**config.mk**
```make
export PLATFORM = asap7
export DESIGN_NAME = mac_pipe
export DESIGN_NICKNAME = d
export VERILOG_FILES = /design/src/rtl/mac_pipe.sv
export SDC_FILE = /design/constraint.sdc
export NUM_CORES = 1
export LEC_CHECK = 0
export BUFFER_PORTS_ARGS = -buffer_cell BUFx3_ASAP7_75t_R
export CORE_MARGIN = 1
export CORE_UTILIZATION = 35
export CORNER = BC
export DETAILED_ROUTE_END_ITERATION = 16
export PLACE_DENSITY = 0.5
export REMOVE_ABC_BUFFERS = 1
export SKIP_LAST_GASP = 1
export SYNTH_ARGS = -nofsm -noshare
export SYNTH_HDL_FRONTEND = slang
export SYNTH_SLANG_ARGS = --single-unit
```
**constraint.sdc**
```tcl
# times in ps, capacitances in fF
create_clock -name clk -period 620 [get_ports clk]
set_clock_uncertainty 15 [all_clocks]
set_input_delay 124 -clock clk [delete_from_list [all_inputs] [get_ports clk]]
set_output_delay 124 -clock clk [all_outputs]
set_load 5 [all_outputs]
```
**src/rtl/mac_pipe.sv**
```systemverilog
// Two-stage pipelined unsigned multiply-accumulate: stage 1 registers a*b and the
// sample controls, stage 2 forms the mode-0 sum or the saturating running accumulate.
module mac_pipe #(
  parameter int WIDTH = 8,
  parameter int ACC_W = 2*WIDTH+4
) (
  input  logic             clk,
  input  logic             rst_n,
  input  logic             in_valid,
  input  logic [WIDTH-1:0] a,
  input  logic [WIDTH-1:0] b,
  input  logic [WIDTH-1:0] c,
  input  logic             acc_mode,
  input  logic             acc_clear,
  output logic             out_valid,
  output logic [ACC_W-1:0] data_out,
  output logic             sat
);

  localparam int PW = 2*WIDTH;
  localparam logic [ACC_W-1:0] ACC_MAX = {ACC_W{1'b1}};

  logic [PW-1:0]    prod_s;
  logic [PW-1:0]    p1_q;
  logic [WIDTH-1:0] c1_q;
  logic             m1_q;
  logic             clr1_q;
  logic             v1_q;

  logic [ACC_W-1:0] acc_q, acc_d;
  logic [ACC_W-1:0] data_q, data_d;
  logic             sat_q, sat_d;
  logic             ov_q;

  logic [ACC_W-1:0] acc_base_s;
  logic [ACC_W:0]   sum_s;
  logic [ACC_W-1:0] mode0_s;

  assign prod_s = {{WIDTH{1'b0}}, a} * {{WIDTH{1'b0}}, b};

  // Stage 1 capture; v1 follows in_valid every edge so gaps propagate unchanged.
  always_ff @(posedge clk or negedge rst_n) begin
    if (!rst_n) begin
      p1_q   <= {PW{1'b0}};
      c1_q   <= {WIDTH{1'b0}};
      m1_q   <= 1'b0;
      clr1_q <= 1'b0;
      v1_q   <= 1'b0;
    end else begin
      p1_q   <= prod_s;
      c1_q   <= c;
      m1_q   <= acc_mode;
      clr1_q <= acc_clear;
      v1_q   <= in_valid;
    end
  end

  // Stage 2 result selection; one guard bit above ACC_W flags accumulate overflow.
  always_comb begin
    acc_base_s = clr1_q ? {ACC_W{1'b0}} : acc_q;
    sum_s      = {1'b0, acc_base_s}
               + {{(ACC_W+1-PW){1'b0}}, p1_q}
               + {{(ACC_W+1-WIDTH){1'b0}}, c1_q};
    mode0_s    = {{(ACC_W-PW){1'b0}}, p1_q} + {{(ACC_W-WIDTH){1'b0}}, c1_q};
    acc_d      = acc_q;
    data_d     = data_q;
    sat_d      = sat_q;
    if (v1_q) begin
      if (m1_q) begin
        if (sum_s[ACC_W]) begin
          acc_d  = ACC_MAX;
          data_d = ACC_MAX;
          sat_d  = 1'b1;
        end else begin
          acc_d  = sum_s[ACC_W-1:0];
          data_d = sum_s[ACC_W-1:0];
          sat_d  = 1'b0;
        end
      end else begin
        data_d = mode0_s;
        sat_d  = 1'b0;
      end
    end else begin
      acc_d  = acc_q;
      data_d = data_q;
      sat_d  = sat_q;
    end
  end

  // Stage 2 registers; outputs are driven straight from these.
  always_ff @(posedge clk or negedge rst_n) begin
    if (!rst_n) begin
      acc_q  <= {ACC_W{1'b0}};
      data_q <= {ACC_W{1'b0}};
      sat_q  <= 1'b0;
      ov_q   <= 1'b0;
    end else begin
      acc_q  <= acc_d;
      data_q <= data_d;
      sat_q  <= sat_d;
      ov_q   <= v1_q;
    end
  end

  assign out_valid = ov_q;
  assign data_out  = data_q;
  assign sat       = sat_q;

endmodule

```
# Word level (Yosys, flattened, before mapping)

Index checks and enable logic that the tools add are counted.

Input bits: 29
Flip-flop bits (word level): 69
Output and inout port bits: 22
Logic and storage cells: 19

Muxes and demuxes: 5
Add/sub/neg operators: 3
Multiply operators: 1
Reductions and logical operators: 1

Operators by type and width:

| operator                   | number |
|---|---|
| 2-to-1 mux 20 bit          | 3 |
| adder 20 x 16 -> 21 bit    | 1 |
| adder 21 x 8 -> 21 bit     | 1 |
| adder 16 x 8 -> 17 bit     | 1 |
| multiplier 8 x 8 -> 16 bit | 1 |
| 2-to-1 mux 1 bit           | 2 |
| AND reduction 2 bit        | 1 |

# Logic depth before layout (Yosys ltp)

Gate-level depths: netlist (run 1).

Depth after elaboration: 5
Mapped depth: 20
Gate-level depth less buffers: 19

# Worst setup path before layout (run 1)

OpenSTA, ideal clock, no wires.

Kind: input-to-reg
Start point: input a[0]
End point: register p1_q[15]
Path slack: 37.6 ps
Library setup time: 14.9 ps
Buffers on the path: 1
Cell stages on the path: 20
Arrival time: 552.5 ps
Required time: 590.1 ps
Cells stage by stage: BUFx2 -> AND2x2 -> AND2x2 -> FAx1 -> XOR2x2 -> FAx1 -> INVx1 -> FAx1 -> INVx1 -> FAx1 -> INVx1 -> FAx1 -> MAJx2 -> OA221x2 -> AO221x1 -> OA211x2 -> OR4x1 -> OA211x2 -> INVx1 -> AO32x1

Cells in the longest elaborated chain, start to end: 1

Ends and longest elaborated chain:

| what                       | line | text |
|---|---|---|
| start, declared            | 10   | `input logic [WIDTH-1:0] a,` |
| multiplier 8 x 8 -> 16 bit | 39   | `assign prod_s = {{WIDTH{1'b0}}, a} * {{WIDTH{1'b0}}, b};` |
| via prod_s[15]             | 23   | `logic [PW-1:0] prod_s;` |
| end signal, assigned       | 44   | `p1_q <= {PW{1'b0}};` |
| end signal, assigned       | 50   | `p1_q <= prod_s;` |
| end, declared              | 24   | `logic [PW-1:0] p1_q;` |

The timed path passes the listed nets, and every way through them passes these cells.
A chain may end at the register's enable or synchronous reset.

# Final worst setup path (run 1)

Start point: input a[7]
End point: register p1_q[15]

The elaborated chain is that of the path after synthesis.

==> impl_results.md, run 1 <==
- Count of routing violations after the opening detailed-route iteration: between 150 and 200
- Most frequent cell after synthesis: INVx1_ASAP7_75t_R
- Share of power burned in the clock network: 7.4%
- Comb pwr share: between 70% and 80%
- Maximum vdd ir drop: around 2.9 mV
- Async set or reset register ratio after synthesis: 100%
- H-Tree Level Count: 3
- Pre-antenna DRT Iters: 3
- Library cell with the largest summed area after synthesis: DFFASRHQNx1_ASAP7_75t_R
- Sequential element share of the synthesized area: around a quarter
- Largest family of logic cells by synthesized area: simple AND/OR/NAND/NOR gates
- Leak Pwr: approximately 68 nW
- Netlist cell types: 46
- Worst max-slew margin expressed relative to the limit: 42.2%
- Drt drc: 0
- Final count of pins violating max slew: 0
- Final setup violation count: 0
- CP delay by family, top: adder cells
- Most used standard cells in the synthesized netlist: INVx1_ASAP7_75t_R, AND2x2_ASAP7_75t_R, DFFASRHQNx1_ASAP7_75t_R
- Maximum cell stage delay along the critical path: between 80 and 90 ps
- Vias after detailed routing: between 6000 and 7000
- Share of final-layout standard cells stronger than drive strength 1: between 40% and 50%
- Cell with the largest stage delay on the worst path: FAx1_ASAP7_75t_R
- Part of the power in registers: 21.8%
- Data required time at the worst endpoint: between 600 and 700 ps
- Power Density: around 14000 nW/um^2
- Wire length of the first global-routing pass: ~3.1 mm
- Final Hold Slack: 31.3 ps
- ANT cells: 0
- Result of the run: complete, no violations
- TritonCTS clock tree: built
- Unrepaired setup endpoints after global routing: no
- Dominant synthesized flop cell: DFFASRHQNx1_ASAP7_75t_R
- CTS sink count: 69
- CORE AREA: between 200 and 300 sq um
- Cell count after synthesis: ~760
- Post-synthesis simple-gate area fraction: about a fifth
- Post-layout net count: 928
- Overall die width: around 19 microns
- Max-cap violations: 0
- Remaining antenna violation count after routing: 0
- Largest net degree at the start of global routing: 70
- Syn Area/Cell: ~0.13 sq um
- Initial Util: a little over a third
- Internal Dissipation: about 920 uW
- Final number of hold-violating endpoints: 0
- NetSw: 632 uW
- CTS Root Buffer Type: BUFx4_ASAP7_75t_R
- Upper clock frequency limit: 1800 MHz
- Data arrival, critical path: around 570 ps
- Postcts setup bufs: 0
- Complex-gate fraction of the synthesized area: between 10% and 20%
- Area after DPL: 108 sq um
- Die span in y: roughly 19 microns
- Worst setup EP type: register
- Peak fanout along the critical path: 10
- Weighted congestion reported at the end of routability-driven placement: ~0.55
- Xor and xnor area share after synthesis: between 10% and 20%
- Fraction of the mapped netlist area in adder cells: between 10% and 20%
- Clock Latency Late Sink: between 40 and 50 ps
- Nature of the critical path startpoint: input pin
- CTS max path bufs: 2
- Number of cell rows: 62
- Wire length after detailed routing: roughly 1.9 mm
- Post-DP HPWL: approximately 1.4 mm
- Area of the mapped netlist: ~100 sq um
- Summed area of non-filler cells in the final layout: 109 sq um
- Total of cells resized after clock tree synthesis: 0
- Final worst-path cycle share: roughly nine tenths
- Top post-synthesis cells by area: DFFASRHQNx1_ASAP7_75t_R, FAx1_ASAP7_75t_R, XNOR2x2_ASAP7_75t_R
- Routed WL per cell: a little under 2 microns
- Global-route total usage across every layer: 6.57%
- Synthesis-stage register bit count: between 60 and 70
- Count of buffers from port buffering: 50
- Switching fraction of total power: 40.8%
- Kind of critical path: input pin to register
- Number of buffers inserted for hold repair after clock tree synthesis: 0
- Footprint of the multi-input gates: roughly 65 sq um
- Area Growth Syn to Fin: 9.17%
- Number of warnings printed during yosys synthesis: 1
- Cell-by-cell listing of the critical path: BUFx3 > AND2x2 > FAx1 > INVx1 > FAx1 > INVx1 > FAx1 > INVx1 > FAx1 > OA221x2 > AO221x1 > OA211x2 > OR4x1 > OA211x2 > INVx1 > AO32x1
- Post-layout utilization of the core: between 30% and 40%
- Vias per Instance: 6.58
- Total global routing overflow: 0
- Class of the most critical hold timing path: register to register
- Area taken by flip-flops and latches: 26.2 sq um
- Bufs and invs on worst path: 5
- Clock-pin slew on the worst setup and hold paths: between 15 and 20 ps
- Sum Neg Setup Slack: 0 ps
- Number of ports placed on the die boundary: 51
- Number of fill cells: 1470
- Via count of the first global-routing pass: slightly above 6000
- Worst Max-Slew Pin Slew: approximately 190 ps
- Total Die Area: 358 sq um
- Number of buffers created by CTS: 9
- Final min period: between 500 and 600 ps
- Proportion of netlist area held by the largest area contributor: roughly a quarter
==> state kept, by name (all words and copies together) (netlist names) <==
register	count
acc_q	20
c1_q	8
sat	1
p1_q	16
data_out	20
clr1_q	1
v1_q	1
m1_q	1
out_valid	1
==> power by group through the flow <==
stage | sequential, mW | combinational (mW) | clock [mW]
after floorplan | 0.330 | 0.987 | 0
after global placement | 0.342 | 1.10 | 0
after detailed placement | 0.342 | 1.10 | 0
after CTS | 0.338 | 1.10 | 0.119
after global routing | 0.345 | 1.14 | 0.123
final | 0.337 | 1.10 | 0.115
==> stage by stage <==
step	worst slack, ps	power [mW]	cells
after detailed placement	16.7	1.44	966
after global placement	20.3	1.44	966
final	65.7	1.55	981
after CTS	66.3	1.56	981
after global routing	45.7	1.61	981
after floorplan	59.9	1.32	790
==> logic make-up after synthesis <==
kind of cell	count (synthesis)
compound gates	138
xor+xnor	90
fa+ha+maj	72
buf+inv	157
flops	69
other cells	1
simple gates	232
==> cells in the final DEF, fill, tap and decap left out, types with 4 or more instances in the layout <==
master,netlist,final
NAND2x1_ASAP7_75t_R,30,30
FAx1_ASAP7_75t_R,46,46
AND2x2_ASAP7_75t_R,81,81
TIEHIx1_ASAP7_75t_R,1,69
AO22x1_ASAP7_75t_R,7,7
BUFx3_ASAP7_75t_R,3,52
XNOR2x1_ASAP7_75t_R,4,4
XOR2x2_ASAP7_75t_R,28,28
MAJx2_ASAP7_75t_R,26,26
AND4x1_ASAP7_75t_R,6,6
BUFx4_ASAP7_75t_R,0,9
XNOR2x2_ASAP7_75t_R,58,58
AO21x1_ASAP7_75t_R,20,20
INVx1_ASAP7_75t_R,119,119
NOR2x1_ASAP7_75t_R,26,26
DFFASRHQNx1_ASAP7_75t_R,69,69
AND3x1_ASAP7_75t_R,18,18
OA22x2_ASAP7_75t_R,5,5
AO32x1_ASAP7_75t_R,11,11
OR2x2_ASAP7_75t_R,18,18
OAI21x1_ASAP7_75t_R,14,14
AO221x1_ASAP7_75t_R,8,8
OR3x1_ASAP7_75t_R,38,38
AOI21x1_ASAP7_75t_R,5,5
OA211x2_ASAP7_75t_R,10,10
OR4x1_ASAP7_75t_R,8,8
OA21x2_ASAP7_75t_R,35,35
==> cell type report <==
type,count,share of cell area [%]
Inverter,120,4.81
Tap cell,124,3.31
Multi-Input combinational cell,532,59.6
Tie cell,69,2.76
Timing Repair Buffer,52,4.16
Sequential cell,69,23.9
Clock inverter,5,0.373
Clock buffer,10,1.05
==> worst paths after layout <==
kind	from	to	slack, ps	depth (start not counted)
worst max register to register	clr1_q	data_out[14]	132	11
worst max-delay path	a[7]	p1_q[15]	66	16
max in group asynchronous	rst_n	p1_q[11]	463	1
worst min register to register	data_out[19]	data_out[19]	31	2
worst min-delay path	data_out[19]	data_out[19]	31	2
min in group asynchronous	rst_n	v1_q	83	1
==> worst reg2reg max path, stage by stage, from the launching register on <==
cell                     delay [ps]
DFFASRHQNx1_ASAP7_75t_R          46
INVx1_ASAP7_75t_R                43
NOR2x1_ASAP7_75t_R               24
FAx1_ASAP7_75t_R                 69
OA22x2_ASAP7_75t_R               31
AO221x1_ASAP7_75t_R              21
AO21x1_ASAP7_75t_R               20
AO211x2_ASAP7_75t_R              28
AO21x2_ASAP7_75t_R               22
AOI211x1_ASAP7_75t_R             84
OR4x1_ASAP7_75t_R                61
AO21x2_ASAP7_75t_R               21
==> layer usage <==
layer  global-route usage, %  vias to the layer above  wire, microns
M7                         0                        -              0
M6                         0                        0              0
M5                      1.40                        0             34
M4                      1.49                       32             87
M3                      12.8                      163            920
M2                      16.4                     3775            851
M1                         -                     2486              -
(Power assumes the default switching activity.)
==> inputs of run 2 (changes only) <==
--- a/config.mk
+++ b/config.mk
@@ -9,10 +9,12 @@
 export CORE_MARGIN = 1
 export CORE_UTILIZATION = 35
 export CORNER = BC
+export CTS_BUF_LIST = BUFx16f_ASAP7_75t_R
 export DETAILED_ROUTE_END_ITERATION = 16
 export PLACE_DENSITY = 0.5
 export REMOVE_ABC_BUFFERS = 1
 export SKIP_LAST_GASP = 1
+export SLEW_MARGIN = 10
 export SYNTH_ARGS = -nofsm -noshare
 export SYNTH_HDL_FRONTEND = slang
 export SYNTH_SLANG_ARGS = --single-unit
==> run 2 against run 1 <==
Non-clock buffer count did not move; worst hold slack better by 0.10 ps; sequential power hardly changed; die area stayed put; global-route usage hardly changed; via count shrank 0.81%; sequential cell count stayed put; largest cell class unchanged.
==> impl_results.md, run 2 (synthesis results as in run 1) <==
- Global-route total usage across every layer: under 10%
- Unrepaired setup endpoints after global routing: no
- Drt drc: 0
- Count of buffers from port buffering: 50
- Number of ports placed on the die boundary: 51
- ANT cells: 0
- Result of the run: complete, no violations
- Minimum setup slack in the final design: 54.2 ps
- Peak fanout along the critical path: 10
- Max-cap violations: 0
- Final count of pins violating max slew: 0
- Worst setup EP type: register
- CORE AREA: roughly 280 sq um
- Commonest non-fill, non-tap cells in the layout: INVx1_ASAP7_75t_R, AND2x2_ASAP7_75t_R, DFFASRHQNx1_ASAP7_75t_R, TIEHIx1_ASAP7_75t_R, XNOR2x2_ASAP7_75t_R
- Most heavily used metal layer in global routing: M2
- Post-DP HPWL: about 1.4 mm
- GR Util M4: 1.23%
- TritonCTS clock tree: built
- Largest net degree at the start of global routing: 70
- Nature of the critical path startpoint: input pin
- Area taken by flip-flops and latches: roughly 26 sq um
- Final min period: between 500 and 600 ps
- Pre-antenna DRT Iters: 4
- Vias after detailed routing: 6404
- Postcts setup bufs: 0
- Routed WL per cell: 1.92 microns
- Number of buffers created by CTS: 9
- Weighted congestion reported at the end of routability-driven placement: 0.547
- CTS sink count: 69
- Area Growth Syn to Fin: 11.0%
- Total Die Area: ~360 sq um
- Class of the most critical hold timing path: register to register
- Upper clock frequency limit: 1770 MHz
- Share of final-layout standard cells stronger than drive strength 1: roughly two fifths
- Count of routing violations after the opening detailed-route iteration: roughly 160
- Data required time at the worst endpoint: 626 ps
- Clock-pin slew on the worst setup and hold paths: roughly 8.4 ps
- Wire length of the first global-routing pass: approximately 3 mm
- Vias per Instance: approximately 6.5
- Data arrival, critical path: approximately 570 ps
- Via count of the first global-routing pass: between 6000 and 7000
- CTS max path bufs: 2
- Total of cells resized after clock tree synthesis: 0
- Reg-to-reg setup timing slack: 133 ps
- Post-layout net count: around 930
- Final worst-path cycle share: between 90% and 100%
- Remaining antenna violation count after routing: 0
- Die span in y: approximately 19 microns
- Kind of critical path: input pin to register
- Wire length after detailed routing: 1.88 mm
- Final number of hold-violating endpoints: 0
- CTS Root Buffer Type: BUFx16f_ASAP7_75t_R
- Clock Latency Late Sink: 39 ps
- Maximum vdd ir drop: around 4.0 mV
- Number of cell rows: 62
- Overall die width: ~19 microns
- Initial Util: between 30 and 40%
- Most common library cell in the layout ignoring fill and taps: INVx1_ASAP7_75t_R
- Sum Neg Setup Slack: 0 ps
- Power Density: 14800 nW/um^2
- Total power of the final layout: between 1.5 and 2 mW
- M3 usage in global routing: 12.8%
- Final setup violation count: 0
- Worst Max-Slew Pin Slew: about 180 ps
- Place WS: around 17 ps
- Leak Pwr: 69.9 nW
- Worst max-slew margin expressed relative to the limit: 42.6%
- Footprint of the multi-input gates: roughly 65 sq um
- M2 Use GR: between 10% and 20%
- Number of buffers inserted for hold repair after clock tree synthesis: 0
- H-Tree Level Count: 3
- Total global routing overflow: 0
- Number of fill cells: roughly 1500
-- run 2: cell count changes in the layout (fill, tap and decap cells not counted) --
cell / change
BUFx16f_ASAP7_75t_R: +9
INVx2_ASAP7_75t_R: +1
BUFx4_ASAP7_75t_R: -9
BUFx12_ASAP7_75t_R: -1
-- run 2: cell type report --
cell class                 instances  share of cell area, %
clock buffer                       9                   2.60
clock inverter                     6                  0.420
inverter                         120                   4.74
multi-input combinational        532                   58.7
sequential                        69                   23.5
tap                              124                   3.25
tie                               69                   2.72
timing repair buffer              52                   4.09
-- run 2: metal layers --
layer  vias up  share of wire (%)  wire [microns]
M7           -                  0               0
M6           0                  0               0
M5           0                2.0              37
M4          32                4.7              89
M3         178                 48             910
M2        3708                 45             843
M1        2486                  -               -
-- run 2: worst max-delay path, cell delays in order --
cell and delay [ps]:
BUFx3_ASAP7_75t_R 17, AND2x2_ASAP7_75t_R 21, FAx1_ASAP7_75t_R 28, INVx1_ASAP7_75t_R 13, FAx1_ASAP7_75t_R 28, INVx1_ASAP7_75t_R 14
FAx1_ASAP7_75t_R 54, INVx1_ASAP7_75t_R 13, FAx1_ASAP7_75t_R 82, OA221x2_ASAP7_75t_R 43, AO221x1_ASAP7_75t_R 26, OA211x2_ASAP7_75t_R 29
OR4x1_ASAP7_75t_R 29, OA211x2_ASAP7_75t_R 24, INVx1_ASAP7_75t_R 6, AO32x1_ASAP7_75t_R 17
-- run 2: per-stage QoR --
stage	instance area (sq um)	hold WS [ps]	instances	util [%]
2_1_floorplan	99.6	31.4	790	-
3_3_place_gp	108	31.4	966	38.2
3_5_place_dp	108	31.5	966	38.2
4_1_cts	111	31.8	981	39.4
5_1_grt	111	33.4	981	39.4
6_report	111	31.4	981	39.4
-- run 2: final timing paths --
path / startpoint / endpoint / depth (start not counted)
max in group asynchronous: rst_n / p1_q[15] / 1
worst min register to register: data_out[19] / data_out[19] / 2
worst max register to register: clr1_q / data_out[14] / 11
min in group asynchronous: rst_n / v1_q / 1
worst min-delay path: data_out[19] / data_out[19] / 2
worst max-delay path: a[7] / p1_q[15] / 16
-- run 2: where the power goes --
group          total [mW]  switching (mW)  internal, mW
combinational        1.09           0.468         0.626
sequential          0.339          0.0978         0.241
clock               0.217          0.0802         0.136
==> inputs of run 3 (changes only) <==
--- a/config.mk
+++ b/config.mk
@@ -7,11 +7,11 @@
 export LEC_CHECK = 0
 export BUFFER_PORTS_ARGS = -buffer_cell BUFx3_ASAP7_75t_R
 export CORE_MARGIN = 1
-export CORE_UTILIZATION = 35
+export CORE_UTILIZATION = 45
 export CORNER = BC
 export CTS_BUF_LIST = BUFx16f_ASAP7_75t_R
 export DETAILED_ROUTE_END_ITERATION = 16
-export PLACE_DENSITY = 0.5
+export PLACE_DENSITY = 0.61
 export REMOVE_ABC_BUFFERS = 1
 export SKIP_LAST_GASP = 1
 export SLEW_MARGIN = 10
==> run 3 against run 2 <==
Clock-buffer cell count stayed put; worst hold slack got worse by 0.26 ps; critical path depth unchanged; design area down 0.49%; worst setup slack got worse by 3.3 ps; non-clock buffer count shrank 1; via count rose by 2.0%; utilization grew 12 points; largest cell class unchanged.
==> impl_results.md, run 3 (synthesis results as in run 1) <==
- Result of the run: complete, no violations
- Power Density: around 15000 nW/um^2
- Sum Neg Setup Slack: 0 ps
- Total global routing overflow: 0
- Count of buffers from port buffering: 50
- Routed WL per cell: 1.84 microns
- CTS max path bufs: 2
- M3 WL: ~890 microns
- Data arrival, critical path: 576 ps
- Leak Pwr: between 60 and 70 nW
- Class of the most critical hold timing path: register to register
- Postcts setup bufs: 0
- Pre-antenna DRT Iters: 4
- Post-DP HPWL: ~1.4 mm
- Number of cell rows: 54
- Data required time at the worst endpoint: about 630 ps
- Final number of hold-violating endpoints: 0
- Clock-pin slew on the worst setup and hold paths: around 8.3 ps
- Largest net degree at the start of global routing: 70
- Weighted congestion reported at the end of routability-driven placement: about 0.54
- Overall die width: between 15 and 20 microns
- Final min period: around 570 ps
- Final count of pins violating max slew: 0
- Kind of critical path: input pin to register
- Upper clock frequency limit: around 1800 MHz
- Clock Latency Late Sink: approximately 39 ps
- CTS sink count: 69
- Worst Max-Slew Pin Slew: roughly 170 ps
- Area Growth Syn to Fin: 10.4%
- Peak fanout along the critical path: 10
- Remaining antenna violation count after routing: 0
- Die span in y: 16.9 microns
- Area after DPL: roughly 110 sq um
- Detail Route M4 WL: 144 microns
- Total of cells resized after clock tree synthesis: 0
- Vias per Instance: 6.78
- Worst max-slew margin expressed relative to the limit: between 40% and 50%
- Global-route total usage across every layer: between 7 and 8%
- Detailed-routing wirelength on M2: around 700 microns
- Initial Util: a little under half
- Drt drc: 0
- Unrepaired setup endpoints after global routing: no
- Final worst-path cycle share: between 90% and 100%
- ANT cells: 0
- Vias after detailed routing: about 6500
- Summed area of non-filler cells in the final layout: about 110 sq um
- Maximum vdd ir drop: about 4.4 mV
- Wire length after detailed routing: 1.78 mm
- Worst setup EP type: register
- CTS Root Buffer Type: BUFx16f_ASAP7_75t_R
- Reg-to-reg setup timing slack: 107 ps
- Max-cap violations: 0
- Count of routing violations after the opening detailed-route iteration: about 190
- Via count of the first global-routing pass: ~6300
- Total Die Area: approximately 290 sq um
- CORE AREA: 217 sq um
- H-Tree Level Count: 3
- Number of buffers inserted for hold repair after clock tree synthesis: 0
- Nature of the critical path startpoint: input pin
- Most common library cell in the layout ignoring fill and taps: INVx1_ASAP7_75t_R
- Wire length of the first global-routing pass: 2.97 mm
- Commonest non-fill, non-tap cells in the layout: INVx1_ASAP7_75t_R, AND2x2_ASAP7_75t_R, DFFASRHQNx1_ASAP7_75t_R, TIEHIx1_ASAP7_75t_R, XNOR2x2_ASAP7_75t_R
- Post-layout net count: 927
- Final setup violation count: 0
- Number of buffers created by CTS: 9
- Number of ports placed on the die boundary: 51
- Total power of the final layout: 1.65 mW
- Share of final-layout standard cells stronger than drive strength 1: just over 40%
- Highest routing layer actually used: M5
- TritonCTS clock tree: built
[run 3: cell count changes in the layout (fill, tap and decap cells not counted)]
cell,previous run,this run
INVx5_ASAP7_75t_R,1,2
INVx3_ASAP7_75t_R,3,1
BUFx3_ASAP7_75t_R,52,51
INVx2_ASAP7_75t_R,2,3
[run 3: area by class of cell]
| cell class | instances | area (sq um) |
|---|---|---|
| repair buffers | 51 | 4.46 |
| clock buffers | 9 | 2.89 |
| tie cells | 69 | 3.02 |
| well taps | 108 | 3.15 |
| inverters | 120 | 5.26 |
| fillers | 1163 | 106 |
| flip-flops and latches | 69 | 26.2 |
| multi-input cells | 532 | 65.2 |
| clock inverters | 6 | 0.481 |
[run 3: per-layer routing]
metal / up-vias / track usage (%)
M5: 0 / 2.42
M4: 45 / 1.48
M2: 3706 / 18.6
M1: 2487 / -
M3: 294 / 15.8
M6: 0 / 0
M7: - / 0
[run 3: per-stage QoR]
stage | std cells | utilization, % | worst slack [ps] | hold slack (ps)
after floorplan | 790 | - | 59.9 | 31.4
after global placement | 949 | 49.5 | 23.0 | 31.1
after detailed placement | 949 | 49.5 | 12.6 | 31.3
after CTS | 964 | 51.1 | 51.1 | 31.5
after global routing | 964 | 51.1 | 29.9 | 34.3
final | 964 | 51.1 | 50.9 | 31.2
[run 3: critical path: stages]
cell                 delay [ps]
BUFx3_ASAP7_75t_R            17
AND2x2_ASAP7_75t_R           21
FAx1_ASAP7_75t_R             31
INVx1_ASAP7_75t_R            14
FAx1_ASAP7_75t_R             28
INVx1_ASAP7_75t_R            14
FAx1_ASAP7_75t_R             55
INVx1_ASAP7_75t_R            13
FAx1_ASAP7_75t_R             81
OA221x2_ASAP7_75t_R          43
AO221x1_ASAP7_75t_R          26
OA211x2_ASAP7_75t_R          30
OR4x1_ASAP7_75t_R            29
OA211x2_ASAP7_75t_R          24
INVx1_ASAP7_75t_R             6
AO32x1_ASAP7_75t_R           17
[run 3: path summary, 6_finish.rpt]
path | start | end | cells after the start
worst max register to register | clr1_q | data_out[14] | 11
max in group asynchronous | rst_n | acc_q[5] | 1
worst min-delay path | data_out[18] | data_out[18] | 2
worst max-delay path | a[7] | p1_q[15] | 16
worst min register to register | data_out[18] | data_out[18] | 2
min in group asynchronous | rst_n | clr1_q | 1
[run 3: where the power goes]
| part | total (mW) | switching, mW | internal, mW | leakage, nW |
|---|---|---|---|---|
| sequential | 0.340 | 0.0982 | 0.241 | 8.03 |
| clock | 0.218 | 0.0813 | 0.137 | 3.28 |
| combinational | 1.09 | 0.469 | 0.626 | 58.5 |
